==> config.mk <==
export PLATFORM = ihp-sg13g2
export DESIGN_NAME = pipe_stage_buf
export DESIGN_NICKNAME = d
export VERILOG_FILES = /design/src/rtl/pipe_pkg.sv /design/src/rtl/pipe_slot.sv /design/src/rtl/pipe_stage_buf.sv
export SDC_FILE = /design/constraint.sdc
export NUM_CORES = 1
export LEC_CHECK = 0
export ABC_AREA = 1
export BUFFER_PORTS_ARGS = -buffer_cell sg13g2_buf_4
export CORE_MARGIN = 17
export CORE_UTILIZATION = 25
export CTS_CLUSTER_DIAMETER = 80
export CTS_CLUSTER_SIZE = 7
export DETAILED_ROUTE_END_ITERATION = 8
export SYNTH_ARGS = -nofsm -noshare
export SYNTH_HDL_FRONTEND = slang
export SYNTH_HIERARCHICAL = 1
export SYNTH_SLANG_ARGS = --single-unit
==> constraint.sdc <==
create_clock -name clk -period 2.25 [get_ports clk]
set_clock_uncertainty 0.05 [all_clocks]
set_input_delay 0.1125 -clock clk [delete_from_list [all_inputs] [get_ports clk]]
set_output_delay 0.1125 -clock clk [all_outputs]
set_load 0.01 [all_outputs]
==> src/rtl/pipe_pkg.sv <==
// Shared types for the elastic pipeline-stage buffer and its integration
// as the execute-to-memory boundary.
package pipe_pkg;

  typedef struct packed {
    logic        reg_write;
    logic        mem_read;
    logic        mem_write;
    logic        mem_to_reg;
    logic [31:0] alu_result;
    logic [4:0]  rd;
    logic [31:0] rd2;
    logic [31:0] pc_cur;
    logic [2:0]  funct3;
  } ex_mem_payload_t;

  localparam int EX_MEM_W = $bits(ex_mem_payload_t);

  typedef enum logic [1:0] {
    EMPTY = 2'd0,
    ONE   = 2'd1,
    FULL  = 2'd2
  } buf_state_t;

  // Number of valid entries implied by a buffer state.
  function automatic logic [1:0] occ_of(input buf_state_t st);
    case (st)
      ONE:     occ_of = 2'd1;
      FULL:    occ_of = 2'd2;
      default: occ_of = 2'd0;
    endcase
  endfunction

endpackage

==> src/rtl/pipe_slot.sv <==
// One payload register with a valid bit. Clear drops the valid bit but keeps
// the data, so a flushed slot still shows its last payload.
module pipe_slot #(
  parameter int DATA_W = 32
) (
  input  logic              clk,
  input  logic              rst,
  input  logic              i_load,
  input  logic              i_clear,
  input  logic [DATA_W-1:0] i_data,
  output logic              o_valid,
  output logic [DATA_W-1:0] o_data
);

  logic              r_valid;
  logic [DATA_W-1:0] r_data;

  always_ff @(posedge clk or posedge rst) begin
    if (rst) begin
      r_valid <= 1'b0;
      r_data  <= '0;
    end else begin
      if (i_clear)
        r_valid <= 1'b0;
      else if (i_load)
        r_valid <= 1'b1;
      if (i_load && !i_clear)
        r_data <= i_data;
    end
  end

  assign o_valid = r_valid;
  assign o_data  = r_data;

endmodule

==> src/rtl/pipe_stage_buf.sv <==
// Elastic valid/ready pipeline-stage buffer with optional skid entry,
// flush-driven bubble insertion and a saturating stall counter.
module pipe_stage_buf
  import pipe_pkg::*;
#(
  parameter int DATA_W  = 32,
  parameter bit SKID_EN = 1'b1,
  parameter int CNT_W   = 16
) (
  input  logic              clk,
  input  logic              reset,
  input  logic              in_valid,
  output logic              in_ready,
  input  logic [DATA_W-1:0] in_data,
  output logic              out_valid,
  input  logic              out_ready,
  output logic [DATA_W-1:0] out_data,
  input  logic              flush,
  input  logic              clear_stats,
  output logic [1:0]        occupancy,
  output logic [CNT_W-1:0]  stall_cycles
);

  localparam logic [CNT_W-1:0] STALL_MAX = {CNT_W{1'b1}};

  buf_state_t        r_state;
  logic              r_in_ready;
  logic [1:0]        r_occupancy;
  logic [CNT_W-1:0]  r_stall;

  buf_state_t        w_state_next;
  logic              w_accept;
  logic              w_emit;
  logic              w_main_load;
  logic              w_main_clear;
  logic              w_skid_load;
  logic              w_skid_clear;
  logic              w_main_valid;
  logic [DATA_W-1:0] w_main_data;
  logic [DATA_W-1:0] w_main_din;
  logic              w_skid_valid;
  logic [DATA_W-1:0] w_skid_data;

  assign w_accept = in_valid & in_ready;
  assign w_emit   = w_main_valid & out_ready;

  // Without a skid entry, ONE can only accept while emitting, so FULL is unreachable.
  always_comb begin
    w_state_next = r_state;
    w_main_load  = 1'b0;
    w_main_clear = 1'b0;
    w_skid_load  = 1'b0;
    w_skid_clear = 1'b0;
    if (flush) begin
      w_state_next = EMPTY;
      w_main_clear = 1'b1;
      w_skid_clear = 1'b1;
    end else begin
      case (r_state)
        EMPTY: begin
          if (w_accept) begin
            w_main_load  = 1'b1;
            w_state_next = ONE;
          end
        end
        ONE: begin
          if (w_accept && w_emit) begin
            w_main_load = 1'b1;
          end else if (w_accept) begin
            w_skid_load  = 1'b1;
            w_state_next = FULL;
          end else if (w_emit) begin
            w_main_clear = 1'b1;
            w_state_next = EMPTY;
          end
        end
        FULL: begin
          if (w_emit) begin
            w_main_load  = 1'b1;
            w_skid_clear = 1'b1;
            w_state_next = ONE;
          end
        end
        default: begin
          w_state_next = EMPTY;
          w_main_clear = 1'b1;
          w_skid_clear = 1'b1;
        end
      endcase
    end
  end

  assign w_main_din = w_skid_valid ? w_skid_data : in_data;

  always_ff @(posedge clk or posedge reset) begin
    if (reset) begin
      r_state     <= EMPTY;
      r_in_ready  <= 1'b1;
      r_occupancy <= 2'd0;
    end else begin
      r_state     <= w_state_next;
      r_in_ready  <= (w_state_next != FULL);
      r_occupancy <= occ_of(w_state_next);
    end
  end

  pipe_slot #(.DATA_W(DATA_W)) u_main (
    .clk     (clk),
    .rst     (reset),
    .i_load  (w_main_load),
    .i_clear (w_main_clear),
    .i_data  (w_main_din),
    .o_valid (w_main_valid),
    .o_data  (w_main_data)
  );

  generate
    if (SKID_EN) begin : g_skid
      pipe_slot #(.DATA_W(DATA_W)) u_skid (
        .clk     (clk),
        .rst     (reset),
        .i_load  (w_skid_load),
        .i_clear (w_skid_clear),
        .i_data  (in_data),
        .o_valid (w_skid_valid),
        .o_data  (w_skid_data)
      );
      assign in_ready = r_in_ready;
    end else begin : g_no_skid
      assign w_skid_valid = 1'b0;
      assign w_skid_data  = '0;
      assign in_ready     = !w_main_valid | out_ready;
    end
  endgenerate

  // clear_stats wins over a same-cycle increment; flush does not touch the count.
  always_ff @(posedge clk or posedge reset) begin
    if (reset)
      r_stall <= '0;
    else if (clear_stats)
      r_stall <= '0;
    else if (w_main_valid && !out_ready && r_stall != STALL_MAX)
      r_stall <= r_stall + 1'b1;
  end

  assign out_valid    = w_main_valid;
  assign out_data     = w_main_data;
  assign occupancy    = r_occupancy;
  assign stall_cycles = r_stall;

endmodule

==> ihp-sg13g2_excerpts/config.mk <==
# From ihp-sg13g2/config.mk (excerpt)
# The design's config.mk overrides what is set with ?=.
export DONT_USE_CELLS += \
sg13g2_lgcp_1 \
sg13g2_sighold \
sg13g2_slgcp_1 \
sg13g2_dfrbp_2
export CORE_MARGIN ?= 17.5
export PLACE_DENSITY ?= 0.65
export MIN_ROUTING_LAYER    ?= Metal2
export MAX_ROUTING_LAYER    ?= Metal5
==> ihp-sg13g2_excerpts/tech.lef <==
# From ihp-sg13g2/lef/sg13g2_tech.lef (excerpt)
LAYER Metal1
  TYPE ROUTING ;
  DIRECTION HORIZONTAL ;
  PITCH 0.42 ;
  WIDTH 0.16 ;
END Metal1
LAYER Metal2
  TYPE ROUTING ;
  DIRECTION VERTICAL ;
  PITCH 0.48 ;
  WIDTH 0.20 ;
END Metal2
LAYER Metal3
  TYPE ROUTING ;
  DIRECTION HORIZONTAL ;
  PITCH 0.42 ;
  WIDTH 0.20 ;
END Metal3
LAYER Metal4
  TYPE ROUTING ;
  DIRECTION VERTICAL ;
  PITCH 0.48 ;
  WIDTH 0.20 ;
END Metal4
LAYER Metal5
  TYPE ROUTING ;
  DIRECTION HORIZONTAL ;
  PITCH 0.42 ;
  WIDTH 0.20 ;
END Metal5
# From ihp-sg13g2/lef/sg13g2_stdcell.lef (excerpt)
SITE CoreSite
  CLASS CORE ;
  SIZE 0.48 BY 3.78 ;
END CoreSite
==> ihp-sg13g2_excerpts/setRC.tcl <==
# From ihp-sg13g2/setRC.tcl (excerpt)
# kohm/um and pF/um, for estimates until the routed wires are extracted.
set_layer_rc -layer Metal2 -resistance 2.53519E-03 -capacitance 1.69121E-04
set_layer_rc -layer Metal3 -resistance 1.54329E-03 -capacitance 1.82832E-04
set_layer_rc -layer Metal4 -resistance 6.31424E-04 -capacitance 1.66454E-04
set_layer_rc -layer Metal5 -resistance 6.84051E-04 -capacitance 8.57431E-05
set_wire_rc -signal -resistance 2.07259E-03 -capacitance 1.73072E-04
set_wire_rc -clock -resistance 2.48603E-03 -capacitance 1.44812E-04
==> ihp-sg13g2_excerpts/cells.lib <==
/* Parts of the Liberty data used for synthesis and timing (excerpt, values as in the source).
   Cells: for some kinds of gate, the type with the most instances after synthesis (run 1). It also
   covers part of the worst setup path after layout (run 1). Some of that path's arcs have their
   delay table, in full. The other tables are samples, cut to their first index points. Everything
   else is left out. */
/* ihp-sg13g2/lib/sg13g2_stdcell_typ_1p20V_25C.lib */
library (sg13g2_stdcell_typ_1p20V_25C) {
  delay_model : table_lookup;
  capacitive_load_unit (1,pf);
  leakage_power_unit : "1pW";
  time_unit : "1ns";
  voltage_unit : "1V";
  nom_temperature : 25;
  nom_voltage : 1.2;
  operating_conditions (sg13g2_stdcell_typ_1p20V_25C) {
    process : 1;
    temperature : 25;
    voltage : 1.2;
  }
  lu_table_template (TIMING_DELAY_7x7ds1) {
    variable_1 : input_net_transition;
    variable_2 : total_output_net_capacitance;
  }
  power_lut_template (passive_POWER_7x1ds1) {
    variable_1 : input_transition_time;
  }
  cell (sg13g2_dfrbpq_1) {
    area : 48.9888;
    cell_leakage_power : 510.516;
    pin (Q) {
      direction : "output";
      function : "IQ";
      timing () {
        related_pin : "CLK";
        timing_sense : non_unate;
        timing_type : rising_edge;
        cell_rise (TIMING_DELAY_7x7ds1) {
          index_1 ("0.0186, 0.0966, 0.174, 0.3294, 0.6408, 1.263, 2.5074");
          index_2 ("0.001, 0.0234, 0.039, 0.0648, 0.108, 0.18, 0.3");
          values ( \
            "0.156312, 0.221556, 0.264872, 0.336742, 0.456284, 0.655461, 0.98727", \
            "0.193883, 0.259702, 0.303134, 0.374646, 0.494267, 0.693571, 1.02603", \
            "0.219552, 0.28525, 0.328671, 0.400172, 0.519756, 0.718981, 1.05283", \
            "0.258003, 0.323679, 0.367198, 0.438686, 0.558207, 0.75734, 1.0894", \
            "0.313349, 0.378983, 0.422406, 0.494019, 0.613563, 0.812697, 1.14462", \
            "0.389671, 0.455303, 0.498808, 0.570266, 0.689911, 0.889149, 1.22102", \
            "0.492522, 0.55849, 0.601935, 0.673454, 0.793027, 0.992345, 1.32417" \
          );
        }
      }
    }
    pin (CLK) {
      direction : "input";
      capacitance : 0.00276968;
      internal_power () {
        rise_power (passive_POWER_7x1ds1) {
          index_1 ("0.0186, 0.0966, 0.174");
          values ( \
            "0.0110468, 0.0106605, 0.0106869" \
          );
        }
      }
    }
    pin (D) {
      direction : "input";
      capacitance : 0.00141962;
    }
    pin (RESET_B) {
      direction : "input";
      capacitance : 0.00508666;
    }
    ff (IQ,IQN) {
      clear : "RESET_B'";
      clocked_on : "CLK";
      next_state : "D";
    }
  }
  cell (sg13g2_inv_1) {
    area : 5.4432;
    cell_leakage_power : 63.0032;
    pin (Y) {
      direction : "output";
      function : "!(A)";
    }
    pin (A) {
      direction : "input";
      capacitance : 0.00286745;
    }
  }
  cell (sg13g2_mux2_1) {
    area : 18.144;
    cell_leakage_power : 246.339;
    pin (X) {
      direction : "output";
      function : "(!S*A0)+(S*A1)";
    }
    pin (A0) {
      direction : "input";
      capacitance : 0.00278055;
    }
    pin (A1) {
      direction : "input";
      capacitance : 0.00288461;
    }
    pin (S) {
      direction : "input";
      capacitance : 0.00505031;
    }
  }
  cell (sg13g2_nand2_1) {
    area : 7.2576;
    pin (Y) {
      direction : "output";
      function : "!(A*B)";
      timing () {
        related_pin : "A";
        timing_sense : negative_unate;
        timing_type : combinational;
        cell_fall (TIMING_DELAY_7x7ds1) {
          index_1 ("0.0186, 0.0966, 0.174, 0.3294, 0.6408, 1.263, 2.5074");
          index_2 ("0.001, 0.0234, 0.039, 0.0648, 0.108, 0.18, 0.3");
          values ( \
            "0.0301493, 0.124142, 0.187883, 0.29313, 0.469409, 0.762919, 1.25192", \
            "0.0529312, 0.165599, 0.230177, 0.335584, 0.511926, 0.805905, 1.2946", \
            "0.0657727, 0.201198, 0.27019, 0.377409, 0.55381, 0.84744, 1.33675", \
            "0.083334, 0.257155, 0.338092, 0.455491, 0.636576, 0.930417, 1.41947", \
            "0.108238, 0.339725, 0.442995, 0.58445, 0.789091, 1.09727, 1.58804", \
            "0.142924, 0.458353, 0.594399, 0.778627, 1.03151, 1.38982, 1.91688", \
            "0.191579, 0.617376, 0.80621, 1.05328, 1.38733, 1.84044, 2.47157" \
          );
        }
      }
    }
    pin (A) {
      direction : "input";
      capacitance : 0.00288593;
    }
    pin (B) {
      direction : "input";
      capacitance : 0.00297812;
    }
  }
  cell (sg13g2_nand2_2) {
    area : 10.8864;
    cell_leakage_power : 160.595;
    pin (Y) {
      direction : "output";
      function : "!(A*B)";
    }
    pin (A) {
      direction : "input";
      capacitance : 0.00559162;
    }
    pin (B) {
      direction : "input";
      capacitance : 0.00571313;
    }
  }
  cell (sg13g2_nor3_2) {
    area : 16.3296;
    pin (Y) {
      direction : "output";
      function : "!(A+B+C)";
      timing () {
        related_pin : "C";
        timing_sense : negative_unate;
        timing_type : combinational;
        cell_rise (TIMING_DELAY_7x7ds1) {
          index_1 ("0.0186, 0.0966, 0.174, 0.3294, 0.6408, 1.263, 2.5074");
          index_2 ("0.001, 0.0468, 0.078, 0.1296, 0.216, 0.36, 0.6");
          values ( \
            "0.0462979, 0.253526, 0.390759, 0.617562, 0.997037, 1.62928, 2.68308", \
            "0.0695274, 0.282839, 0.420789, 0.648393, 1.02916, 1.66096, 2.71514", \
            "0.0837911, 0.313448, 0.451341, 0.678827, 1.05892, 1.69223, 2.74592", \
            "0.103388, 0.372808, 0.514885, 0.74282, 1.1224, 1.75539, 2.80949", \
            "0.131708, 0.469908, 0.631673, 0.872589, 1.25616, 1.88833, 2.94145", \
            "0.171893, 0.606864, 0.806901, 1.08925, 1.50625, 2.1514, 3.20189", \
            "0.229713, 0.794729, 1.05377, 1.40776, 1.91268, 2.63493, 3.73142" \
          );
        }
      }
    }
    pin (A) {
      direction : "input";
      capacitance : 0.00575969;
    }
    pin (B) {
      direction : "input";
      capacitance : 0.0057518;
    }
    pin (C) {
      direction : "input";
      capacitance : 0.00557185;
    }
  }
}
# Use of the excerpt's cells after synthesis (run 1)
# cell n area_um2
set synth_cell_usage {}
lappend synth_cell_usage {nand2_2 121 1317.3}
lappend synth_cell_usage {dfrbpq_1 85 4164.0}
lappend synth_cell_usage {nand2_1 49 355.6}
lappend synth_cell_usage {mux2_1 32 580.6}
lappend synth_cell_usage {inv_1 26 141.5}
lappend synth_cell_usage {nor3_2 3 49.0}
lappend synth_cell_usage {{types not in the excerpt (13)} 164 1567.6}
lappend synth_cell_usage {{all cells} 480 8175.7}

# Worst setup path after layout (run 1), arc by arc
# Extracted parasitics: loads include the wires, and delays are computed at the effective capacitance, not at the whole load.
dict set report layout_launch {
  kind {register -> register}
  launch_clock_arrival_ns 0.2941
}
# cell pins edges input_wire_delay_ns input_slew_ns fanout output_load_pF arc_delay_ns
set layout_arcs {}
lappend layout_arcs {dfrbpq_1 CLK->Q rise->rise 0.0000 0.0286 6 0.0339 0.2552}
lappend layout_arcs {nand2_2 A->Y rise->fall 0.0007 0.1427 3 0.0138 0.0934}
lappend layout_arcs {nor3_2 C->Y fall->rise 0.0001 0.0701 4 0.0173 0.1367}
lappend layout_arcs {nand4_1 A->Y rise->fall 0.0003 0.1430 3 0.0140 0.2071}
lappend layout_arcs {nor3_2 C->Y fall->rise 0.0002 0.1926 4 0.0159 0.1623}
lappend layout_arcs {nand4_1 D->Y rise->fall 0.0002 0.1501 1 0.0045 0.1498}
lappend layout_arcs {buf_4 A->X fall->fall 0.0000 0.0961 4 0.0190 0.1121}
lappend layout_arcs {nor3_2 C->Y fall->rise 0.0003 0.0310 3 0.0128 0.1037}
lappend layout_arcs {nand3_1 A->Y rise->fall 0.0001 0.1142 2 0.0098 0.1326}
lappend layout_arcs {nand2_2 A->Y fall->rise 0.0001 0.1124 5 0.0203 0.0808}
lappend layout_arcs {nand2_2 A->Y rise->fall 0.0003 0.0654 7 0.0279 0.1064}
lappend layout_arcs {buf_1 A->X fall->fall 0.0002 0.0979 8 0.0376 0.1736}
lappend layout_arcs {nand2_1 A->Y fall->rise 0.0010 0.1219 1 0.0048 0.0631}
lappend layout_arcs {nand2_1 A->Y rise->fall 0.0000 0.0484 1 0.0034 0.0496}
dict set report layout_capture {
  t_arrival_ns 2.1240
  t_required_ns 2.3800
  setup_slack_ns 0.2560
}

==> results.md, run 1 <==
* Status: finished with violations
* Failing checks: max-fanout violations
* Rel. slew slack at 0.846
* Clock latency on the worst-skew pair at 290 ps
* CTS Root Cell: buf_8
* Starting Density at 0.255
* Post-Syn Nets at 518
* Post-synth top area share at 0.509
* Count of final setup violators at 0
* Psw at 1.25 mW
* Worst Hold Depth at 4
* Crit path cell chain: nand2_2 > nor3_2 > nand4_1 > nor3_2 > nand4_1 > buf_4 > nor3_2 > nand3_1 > nand2_2 > nand2_2 > buf_1 > nand2_1 > nand2_1
* N_diodes at 0
* Critical path class: flop to flop
* Iter 0 DRT Violations at 108
* PD cells at 534 nW/um^2
* Clock transition at path regs at 30 ps
* CP Depth at 13
* First-pass GRT wire length at 26700 um
* Dpl hpwl at 13200 um
* Synth warn at 5
* Synthesis-to-layout area growth at 32.6%
* Commonest non-fill, non-tap cell in the layout: nand2_2
* Kind of start point of the critical path: flop
* Inserted Clock Buffers at 17
* Highest-count cells in the layout ignoring fill and taps: nand2_2, buf_4, dfrbpq_1
* VDD IR max at 5180 uV
* Tot Pwr at 5.79 mW
* Final period util at 0.886
* Drc violations at 0
* Clock power frac at 0.272
* Post-DRT Antenna Nets at 0
* Pins Over Slew Limit at 0
* H-tree depth at 4
* GPL Wtd Cong at 0.493
* Reg2reg path depth at 13
* Worst-margin pin slew at 387 ps
* Drt via density at 5.61
* Fin nets at 682
* Max Cap Viol at 0
* Site row count at 47
* Vias in the first global route at 4053
* Initial antenna violation count at 0
* Tot GR Track Use at 0.0513
* Grt ovf at 0
* RSZ-0062 raised after global routing: false
* Drt first pass iters at 4
* Mapped Avg Cell Area at 17.0 sq um
* Commonest register cell after synthesis: dfrbpq_1
* Top Ports at 90
* WP buf/inv at 2
* Die area at 46200 sq um
* Top delay family on crit path: simple AND/OR/NAND/NOR gates
* CTS tree: built
* Core ar. at 32100 sq um
* Distinct cells, synth at 19
* Largest net degree at the start of global routing at 17
* WP data arrival at 2120 ps
* Vias at 3661
* Share of layout cells above drive strength 1 at 0.361
* Worst Setup End Kind: flop
* Die height at 215 um
* DRT Wirelength at 17200 um
* Fin. Hold Viols at 0
* Seq/Total Area, Yosys at 0.509
* Yosys reg bits at 85
* Place WS at 240 ps
* Fmax at 501 MHz
* Flop pwr share at 0.530
* Clk buf depth at 2
* Total negative slack at 0 ps
* Cell accounting for the most synthesized area: dfrbpq_1
* Final Critical Period at 1990 ps
* Multi-input gate area at 3490 sq um
* Gate power share at 0.198
* Sw frac at 0.217
* Max-fanout violation count at 1
* CP max-delay cell: dfrbpq_1
* Leakage power at 1410 nW
* Tap cell count at 0
* Storage cell area at 4160 sq um
* I/O Buffers at 89
* Slowest stage delay, CP at 260 ps
* Clock Sinks at 85
* WL/cell at 26.3 um
* Synth area leaders: dfrbpq_1, nand2_2, nand3_1
* Fillers at 2057
* Synthesized cell area at 8180 sq um
* P_int at 4.53 mW
* Fin worst setup slack at 256 ps
* Cells after Synth at 480
* CP max FO at 8
* Die width at 215 um
* Worst hold path type: primary input to flop
* Worst Path Required at 2380 ps
path summary, 6_finish.rpt:
check                                          from  slack [ps]                        to
max in group asynchronous                     reset        1490           stall_cycles[7]
min in group asynchronous                     reset          80         u_main/o_data[16]
hold / removal                            out_ready          50          stall_cycles[15]
setup / recovery                    stall_cycles[0]         260           stall_cycles[5]
hold reg to reg            g_skid.u_skid/o_data[20]         240  g_skid.u_skid/o_data[20]
setup reg to reg                    stall_cycles[0]         260           stall_cycles[5]
worst reg2reg max path: stages, from the launching register on:
cell      delay (ps)
dfrbpq_1         260
nand2_2           90
nor3_2           140
nand4_1          210
nor3_2           160
nand4_1          150
buf_4            110
nor3_2           100
nand3_1          130
nand2_2           80
nand2_2          110
buf_1            170
nand2_1           60
nand2_1           50
cell families (layout without fill, tap and decap cells):
| group | after synthesis | in the layout | synth area share |
|---|---|---|---|
| multiplexers | 32 | 32 | 0.0710 |
| flip-flops | 85 | 85 | 0.509 |
| AO/OA/AOI/OAI | 13 | 13 | 0.0144 |
| AND/OR/NAND/NOR | 294 | 294 | 0.342 |
| buffers and inverters | 56 | 229 | 0.0637 |
sequential cells by signal (all words and copies together), names as in the netlist:
name and cells:
occupancy 2, g_skid.u_skid/o_data 32, stall_cycles 16, g_skid.u_skid/o_valid 1, u_main/o_valid 1, u_main/o_data 32
in_ready 1
cell type report:
type / count / share of cell area
clock buffers: 17 / 0.0691
inverters: 28 / 0.0144
clock inverters: 11 / 0.00552
flip-flops and latches: 85 / 0.384
multi-input cells: 339 / 0.322
repair buffers: 173 / 0.205
repair_timing:
item	CTS	global route
hold buffers	34	0
endpoints found under the setup margin	0	8
hold endpoints to repair	40	0
gates resized for setup	0	0
setup buffers	0	1
Yosys cell counts (2+ instances only):
cell type,instances
nand2_1,49
nand2_2,121
inv_1,26
nor3_2,3
dfrbpq_1,85
nor2_1,19
buf_8,8
nor2b_1,2
a21oi_1,6
nand3_1,81
buf_2,13
inv_2,2
o21ai_1,7
nor3_1,15
mux2_1,32
buf_1,6
nand4_1,3
per-layer routing:
metal | share of wire | track usage | routed length, um | vias to the layer above
Metal1 | - | - | - | 1971
Metal2 | 0.52 | 0.118 | 8870 | 1676
Metal3 | 0.48 | 0.0899 | 8210 | 14
Metal4 | 0.0061 | 0 | 104 | 0
Metal5 | 0 | 0 | 0 | -
stage by stage:
step / utilization / hold slack [ps] / area [sq um] / instances
floorplan: - / 126 / 8180 / 480
global placement: 0.295 / 225 / 9460 / 590
detailed placement: 0.295 / 229 / 9460 / 590
CTS: 0.338 / 30.0 / 10800 / 652
global route: 0.338 / 32.8 / 10800 / 653
finish: 0.338 / 50.8 / 10800 / 653
power groups by stage:
stage / Sequential, mW / Clock [mW] / Combinational, mW
after floorplan: 3.08 / 0 / 0.585
after global placement: 3.09 / 0 / 1.12
after detailed placement: 3.09 / 0 / 1.14
after CTS: 3.08 / 1.62 / 1.17
after global routing: 3.12 / 1.67 / 1.27
final: 3.07 / 1.57 / 1.14
Note: power is estimated with default switching activity, not from simulation.
==> run 2, diff against run 1 <==
- CORE_UTILIZATION: 25 -> 35
==> results.md, run 2 (same netlist as run 1, synthesis figures left out) <==
* Fin nets at 682
* N_diodes at 0
* Site row count at 39
* Kind of start point of the critical path: flop
* Vias at 3699
* Die area at 34900 sq um
* RSZ-0062 raised after global routing: false
* I/O Buffers at 89
* Metal4 WL at 183 um
* Highest-count cells in the layout ignoring fill and taps: nand2_2, buf_4, dfrbpq_1
* Fillers at 1301
* Clock Sinks at 85
* Commonest non-fill, non-tap cell in the layout: nand2_2
* WP data arrival at 2110 ps
* Share of layout cells above drive strength 1 at 0.355
* Storage cell area at 4160 sq um
* CP max FO at 8
* Largest net degree at the start of global routing at 17
* Iter 0 DRT Violations at 176
* Reg2reg path depth at 12
* PD cells at 534 nW/um^2
* Count of final setup violators at 0
* Max Cap Viol at 0
* Drt first pass iters at 4
* Fmax at 503 MHz
* Die height at 187 um
* Multi-input gate area at 3490 sq um
* Total negative slack at 0 ps
* Starting Density at 0.364
* Clock transition at path regs at 30 ps
* Final Critical Period at 1990 ps
* Metal2 Routed Length at 8990 um
* CTS Root Cell: buf_8
* Tot GR Track Use at 0.0651
* Inserted Clock Buffers at 17
* Top Ports at 90
* WL/cell at 25.0 um
* Worst hold path type: primary input to flop
* H-tree depth at 4
* CTS tree: built
* Worst Path Required at 2370 ps
* Placed insts at 586
* Drc violations at 0
* Synthesis-to-layout area growth at 32.5%
* Pins Over Slew Limit at 0
* Clock latency on the worst-skew pair at 300 ps
* Vias in the first global route at 4018
* Grt ovf at 0
* Worst Setup End Kind: flop
* Post-DRT Antenna Nets at 0
* Wire length on Metal3 at 7140 um
* VDD IR max at 7970 uV
* Fin. Hold Viols at 0
* Fin cells at 653
* Tap cell count at 0
* Failing checks: max-fanout violations
* Die width at 187 um
* Final period util at 0.884
* Worst Hold Depth at 4
* Rel. slew slack at 0.851
* First-pass GRT wire length at 26000 um
* Initial antenna violation count at 0
* Dpl hpwl at 12700 um
* Core ar. at 22400 sq um
* DRT Wirelength at 16300 um
* Max-fanout violation count at 1
* Worst-margin pin slew at 373 ps
* Status: finished with violations
* Leakage power at 812 nW
* Critical path class: flop to flop
* Drt via density at 5.66
* GPL Wtd Cong at 0.488
* Clk buf depth at 2
==> run 2: area by class of cell <==
class	instances	area share
clock inverters	11	0.00553
flip-flops and latches	85	0.384
inverters	28	0.0144
clock buffers	17	0.0692
repair buffers	173	0.204
multi-input cells	339	0.322
==> run 2: layer usage <==
layer	GRT usage	up-vias
Metal5	0	-
Metal4	0	2
Metal3	0.104	41
Metal2	0.162	1683
Metal1	-	1973
==> run 2: path summary, 6_finish.rpt <==
check	slack [ps]	endpoint	startpoint
max	260	stall_cycles[9]	stall_cycles[0]
min	50	stall_cycles[0]	out_ready
max reg2reg	260	stall_cycles[9]	stall_cycles[0]
min reg2reg	240	g_skid.u_skid/o_data[14]	g_skid.u_skid/o_data[14]
max in group asynchronous	1470	g_skid.u_skid/o_data[31]	reset
min in group asynchronous	70	stall_cycles[8]	reset
==> run 2: timing repair <==
item,CTS,global route
setup endpoints to repair,0,8
resized for setup,0,0
hold endpoints to repair,38,0
setup buffers,0,5
hold buffers,34,0
==> run 2: worst max-delay path: stages, from the launching register on <==
cell and delay (ps):
dfrbpq_1 250, nand2_2 100, nor3_2 140, nand4_1 200, nor3_2 150, nand4_1 210, nor3_2 140, nand3_1 140
nand2_2 80, nand2_2 110, buf_1 170, nand2_1 60, nand2_1 60
==> run 2: report_power, final <==
group | internal [mW] | switching [mW]
registers | 2.81 | 0.257
logic | 0.638 | 0.498
clock network | 1.08 | 0.494
total | 4.53 | 1.25
==> run 2: metrics by stage <==
step	worst slack [ps]	power [mW]	hold slack [ps]	utilization	cell area, sq um
finish	260	5.78	47.0	0.483	10800
global route	2.86	6.03	25.9	0.483	10800
detailed placement	206	4.21	222	0.420	9430
global placement	357	4.17	219	0.420	9430
floorplan	572	3.66	126	-	8180
CTS	177	5.84	18.0	0.481	10800
==> run 3, diff against run 2 <==
--- a/config.mk
+++ b/config.mk
@@ -14,2 +14,3 @@
 export DETAILED_ROUTE_END_ITERATION = 8
+export PLACE_DENSITY_LB_ADDON = 0.2
 export SYNTH_ARGS = -nofsm -noshare
==> constraint.sdc (replaced) <==
create_clock -name clk -period 2.25 [get_ports clk]
set_clock_uncertainty 0.05 [all_clocks]
set_input_delay 0.225 -clock clk [delete_from_list [all_inputs] [get_ports clk]]
set_output_delay 0.225 -clock clk [all_outputs]
set_load 0.01 [all_outputs]
==> results.md, run 3 (same netlist as run 1, synthesis figures left out) <==
* Post-DRT Antenna Nets at 0
* Rel. slew slack at 0.887
* I/O Buffers at 89
* Final period util at 0.881
* Tot GR Track Use at 0.0641
* Status: finished with violations
* Hold Buf Count CTS at 0
* Fillers at 1341
* Dpl hpwl at 12700 um
* Share of layout cells above drive strength 1 at 0.381
* Crit path cell chain: nand2_2 > nor3_2 > nand4_1 > nor3_2 > nand4_1 > buf_2 > nor3_2 > nand3_1 > nand2_2 > nand2_2 > buf_1 > nand2_1 > nand2_1
* Drt first pass iters at 4
* Starting Density at 0.364
* Fin worst setup slack at 268 ps
* Worst Path Required at 2380 ps
* Fin nets at 649
* Worst-margin pin slew at 283 ps
* First-pass GRT wire length at 25000 um
* CP max FO at 8
* Die area at 34900 sq um
* CTS Root Cell: buf_8
* Vias in the first global route at 3810
* VDD IR max at 18600 uV
* Highest routed layer: Metal4
* Flop pwr share at 0.536
* Die width at 187 um
* Clock Sinks at 85
* Inserted Clock Buffers at 17
* Highest-count cells in the layout ignoring fill and taps: nand2_2, buf_4, dfrbpq_1
* Fin. Hold Viols at 0
* RSZ-0062 raised after global routing: false
* Site row count at 39
* Top Ports at 90
* Fmax at 505 MHz
* Metal4 WL at 77 um
* Post-CTS sizing at 0
* Die height at 187 um
* Top delay family on crit path: simple AND/OR/NAND/NOR gates
* WP buf/inv at 2
* Sw frac at 0.212
* WP data arrival at 2110 ps
* Total negative slack at 0 ps
* Count of final setup violators at 0
* Place WS at 227 ps
* Pins Over Slew Limit at 0
* Initial antenna violation count at 0
* Commonest non-fill, non-tap cell in the layout: nand2_2
* CTS tree: built
* Tap cell count at 0
* Max-fanout violation count at 1
* Metal2 Routed Length at 8560 um
* Reg2Reg Launch Point: stall_cycles[0]
* Slowest stage delay, CP at 240 ps
* Clock transition at path regs at 30 ps
* Kind of start point of the critical path: flop
* Failing checks: max-fanout violations
* Grt ovf at 0
* CP max-delay cell: dfrbpq_1
* WL/cell at 25.8 um
* Psw at 1.21 mW
* Vias at 3428
* Iter 0 DRT Violations at 133
* Synthesis-to-layout area growth at 25.9%
* Worst Hold Depth at 2
* Final Critical Period at 1980 ps
* PD cells at 555 nW/um^2
* H-tree depth at 4
* Leakage power at 835 nW
* HP Start: flush
* Critical path class: flop to flop
* Drt via density at 5.53
* Wire length on Metal3 at 7370 um
* Clock power frac at 0.274
* Reg2reg path depth at 13
* Clk buf depth at 2
* Max Cap Viol at 0
* Largest net degree at the start of global routing at 17
* N_diodes at 0
* Worst Setup End Kind: flop
* CP startpoint: stall_cycles[0]
* Gate power share at 0.190
* GPL Wtd Cong at 0.485
* Drc violations at 0
* P_int at 4.50 mW
* CP Depth at 13
* Clock latency on the worst-skew pair at 300 ps
* Core ar. at 22400 sq um
* DRT Wirelength at 16000 um
* Worst hold path type: primary input to flop
==> run 3: cell count changes in the layout (fill, tap and decap cells not counted) <==
cell,change
buf_2,+4
dlygate4sd3_1,-34
buf_1,-3
==> run 3: final timing paths <==
check                           slack [ps]                       to
worst min register to register         240        u_main/o_data[19]
max in group asynchronous             1390  g_skid.u_skid/o_data[0]
worst min-delay path                    40             occupancy[1]
worst max register to register         270          stall_cycles[9]
worst max-delay path                   270          stall_cycles[9]
min in group asynchronous              270                 in_ready
==> run 3: cell type report <==
| type | instances | area [sq um] | area share |
|---|---|---|---|
| multi-input cells | 339 | 3490 | 0.339 |
| clock inverters | 11 | 59.9 | 0.00582 |
| repair buffers | 140 | 1670 | 0.162 |
| clock buffers | 17 | 749 | 0.0728 |
| flip-flops and latches | 85 | 4160 | 0.405 |
| inverters | 28 | 156 | 0.0152 |
==> run 3: power by group through the flow <==
stage | Clock, mW | Sequential [mW] | Combinational [mW]
6_report | 1.57 | 3.06 | 1.09
5_1_grt | 1.66 | 3.12 | 1.20
4_1_cts | 1.60 | 3.07 | 1.11
3_5_place_dp | 0 | 3.09 | 1.11
3_3_place_gp | 0 | 3.07 | 1.10
2_1_floorplan | 0 | 3.08 | 0.585
==> run 3: layer usage <==
layer | GRT usage | vias up
Metal3 | 0.107 | 15
Metal5 | 0 | -
Metal4 | 0 | 0
Metal1 | - | 1915
Metal2 | 0.154 | 1498
==> run 3: stage by stage <==
stage	total power, mW	util	cells	area, sq um	hold slack (ps)
finish	5.71	0.459	620	10300	42.5
global route	5.98	0.459	620	10300	16.1
CTS	5.78	0.458	617	10300	7.57
detailed placement	4.20	0.422	589	9460	232
global placement	4.17	0.422	589	9460	227
floorplan	3.66	-	480	8180	216
==> run 3: repair_timing <==
| action | 4_1_cts | 5_1_grt |
|---|---|---|
| setup endpoints to repair | 0 | 5 |
| endpoints found under the hold margin | 0 | 0 |
| setup buffers | 0 | 3 |
==> run 3: worst register-to-register path: stages, from the launching register on <==
cell	delay [ps]
dfrbpq_1	240
nand2_2	90
nor3_2	130
nand4_1	210
nor3_2	160
nand4_1	130
buf_2	110
nor3_2	120
nand3_1	140
nand2_2	80
nand2_2	110
buf_1	170
nand2_1	60
nand2_1	60
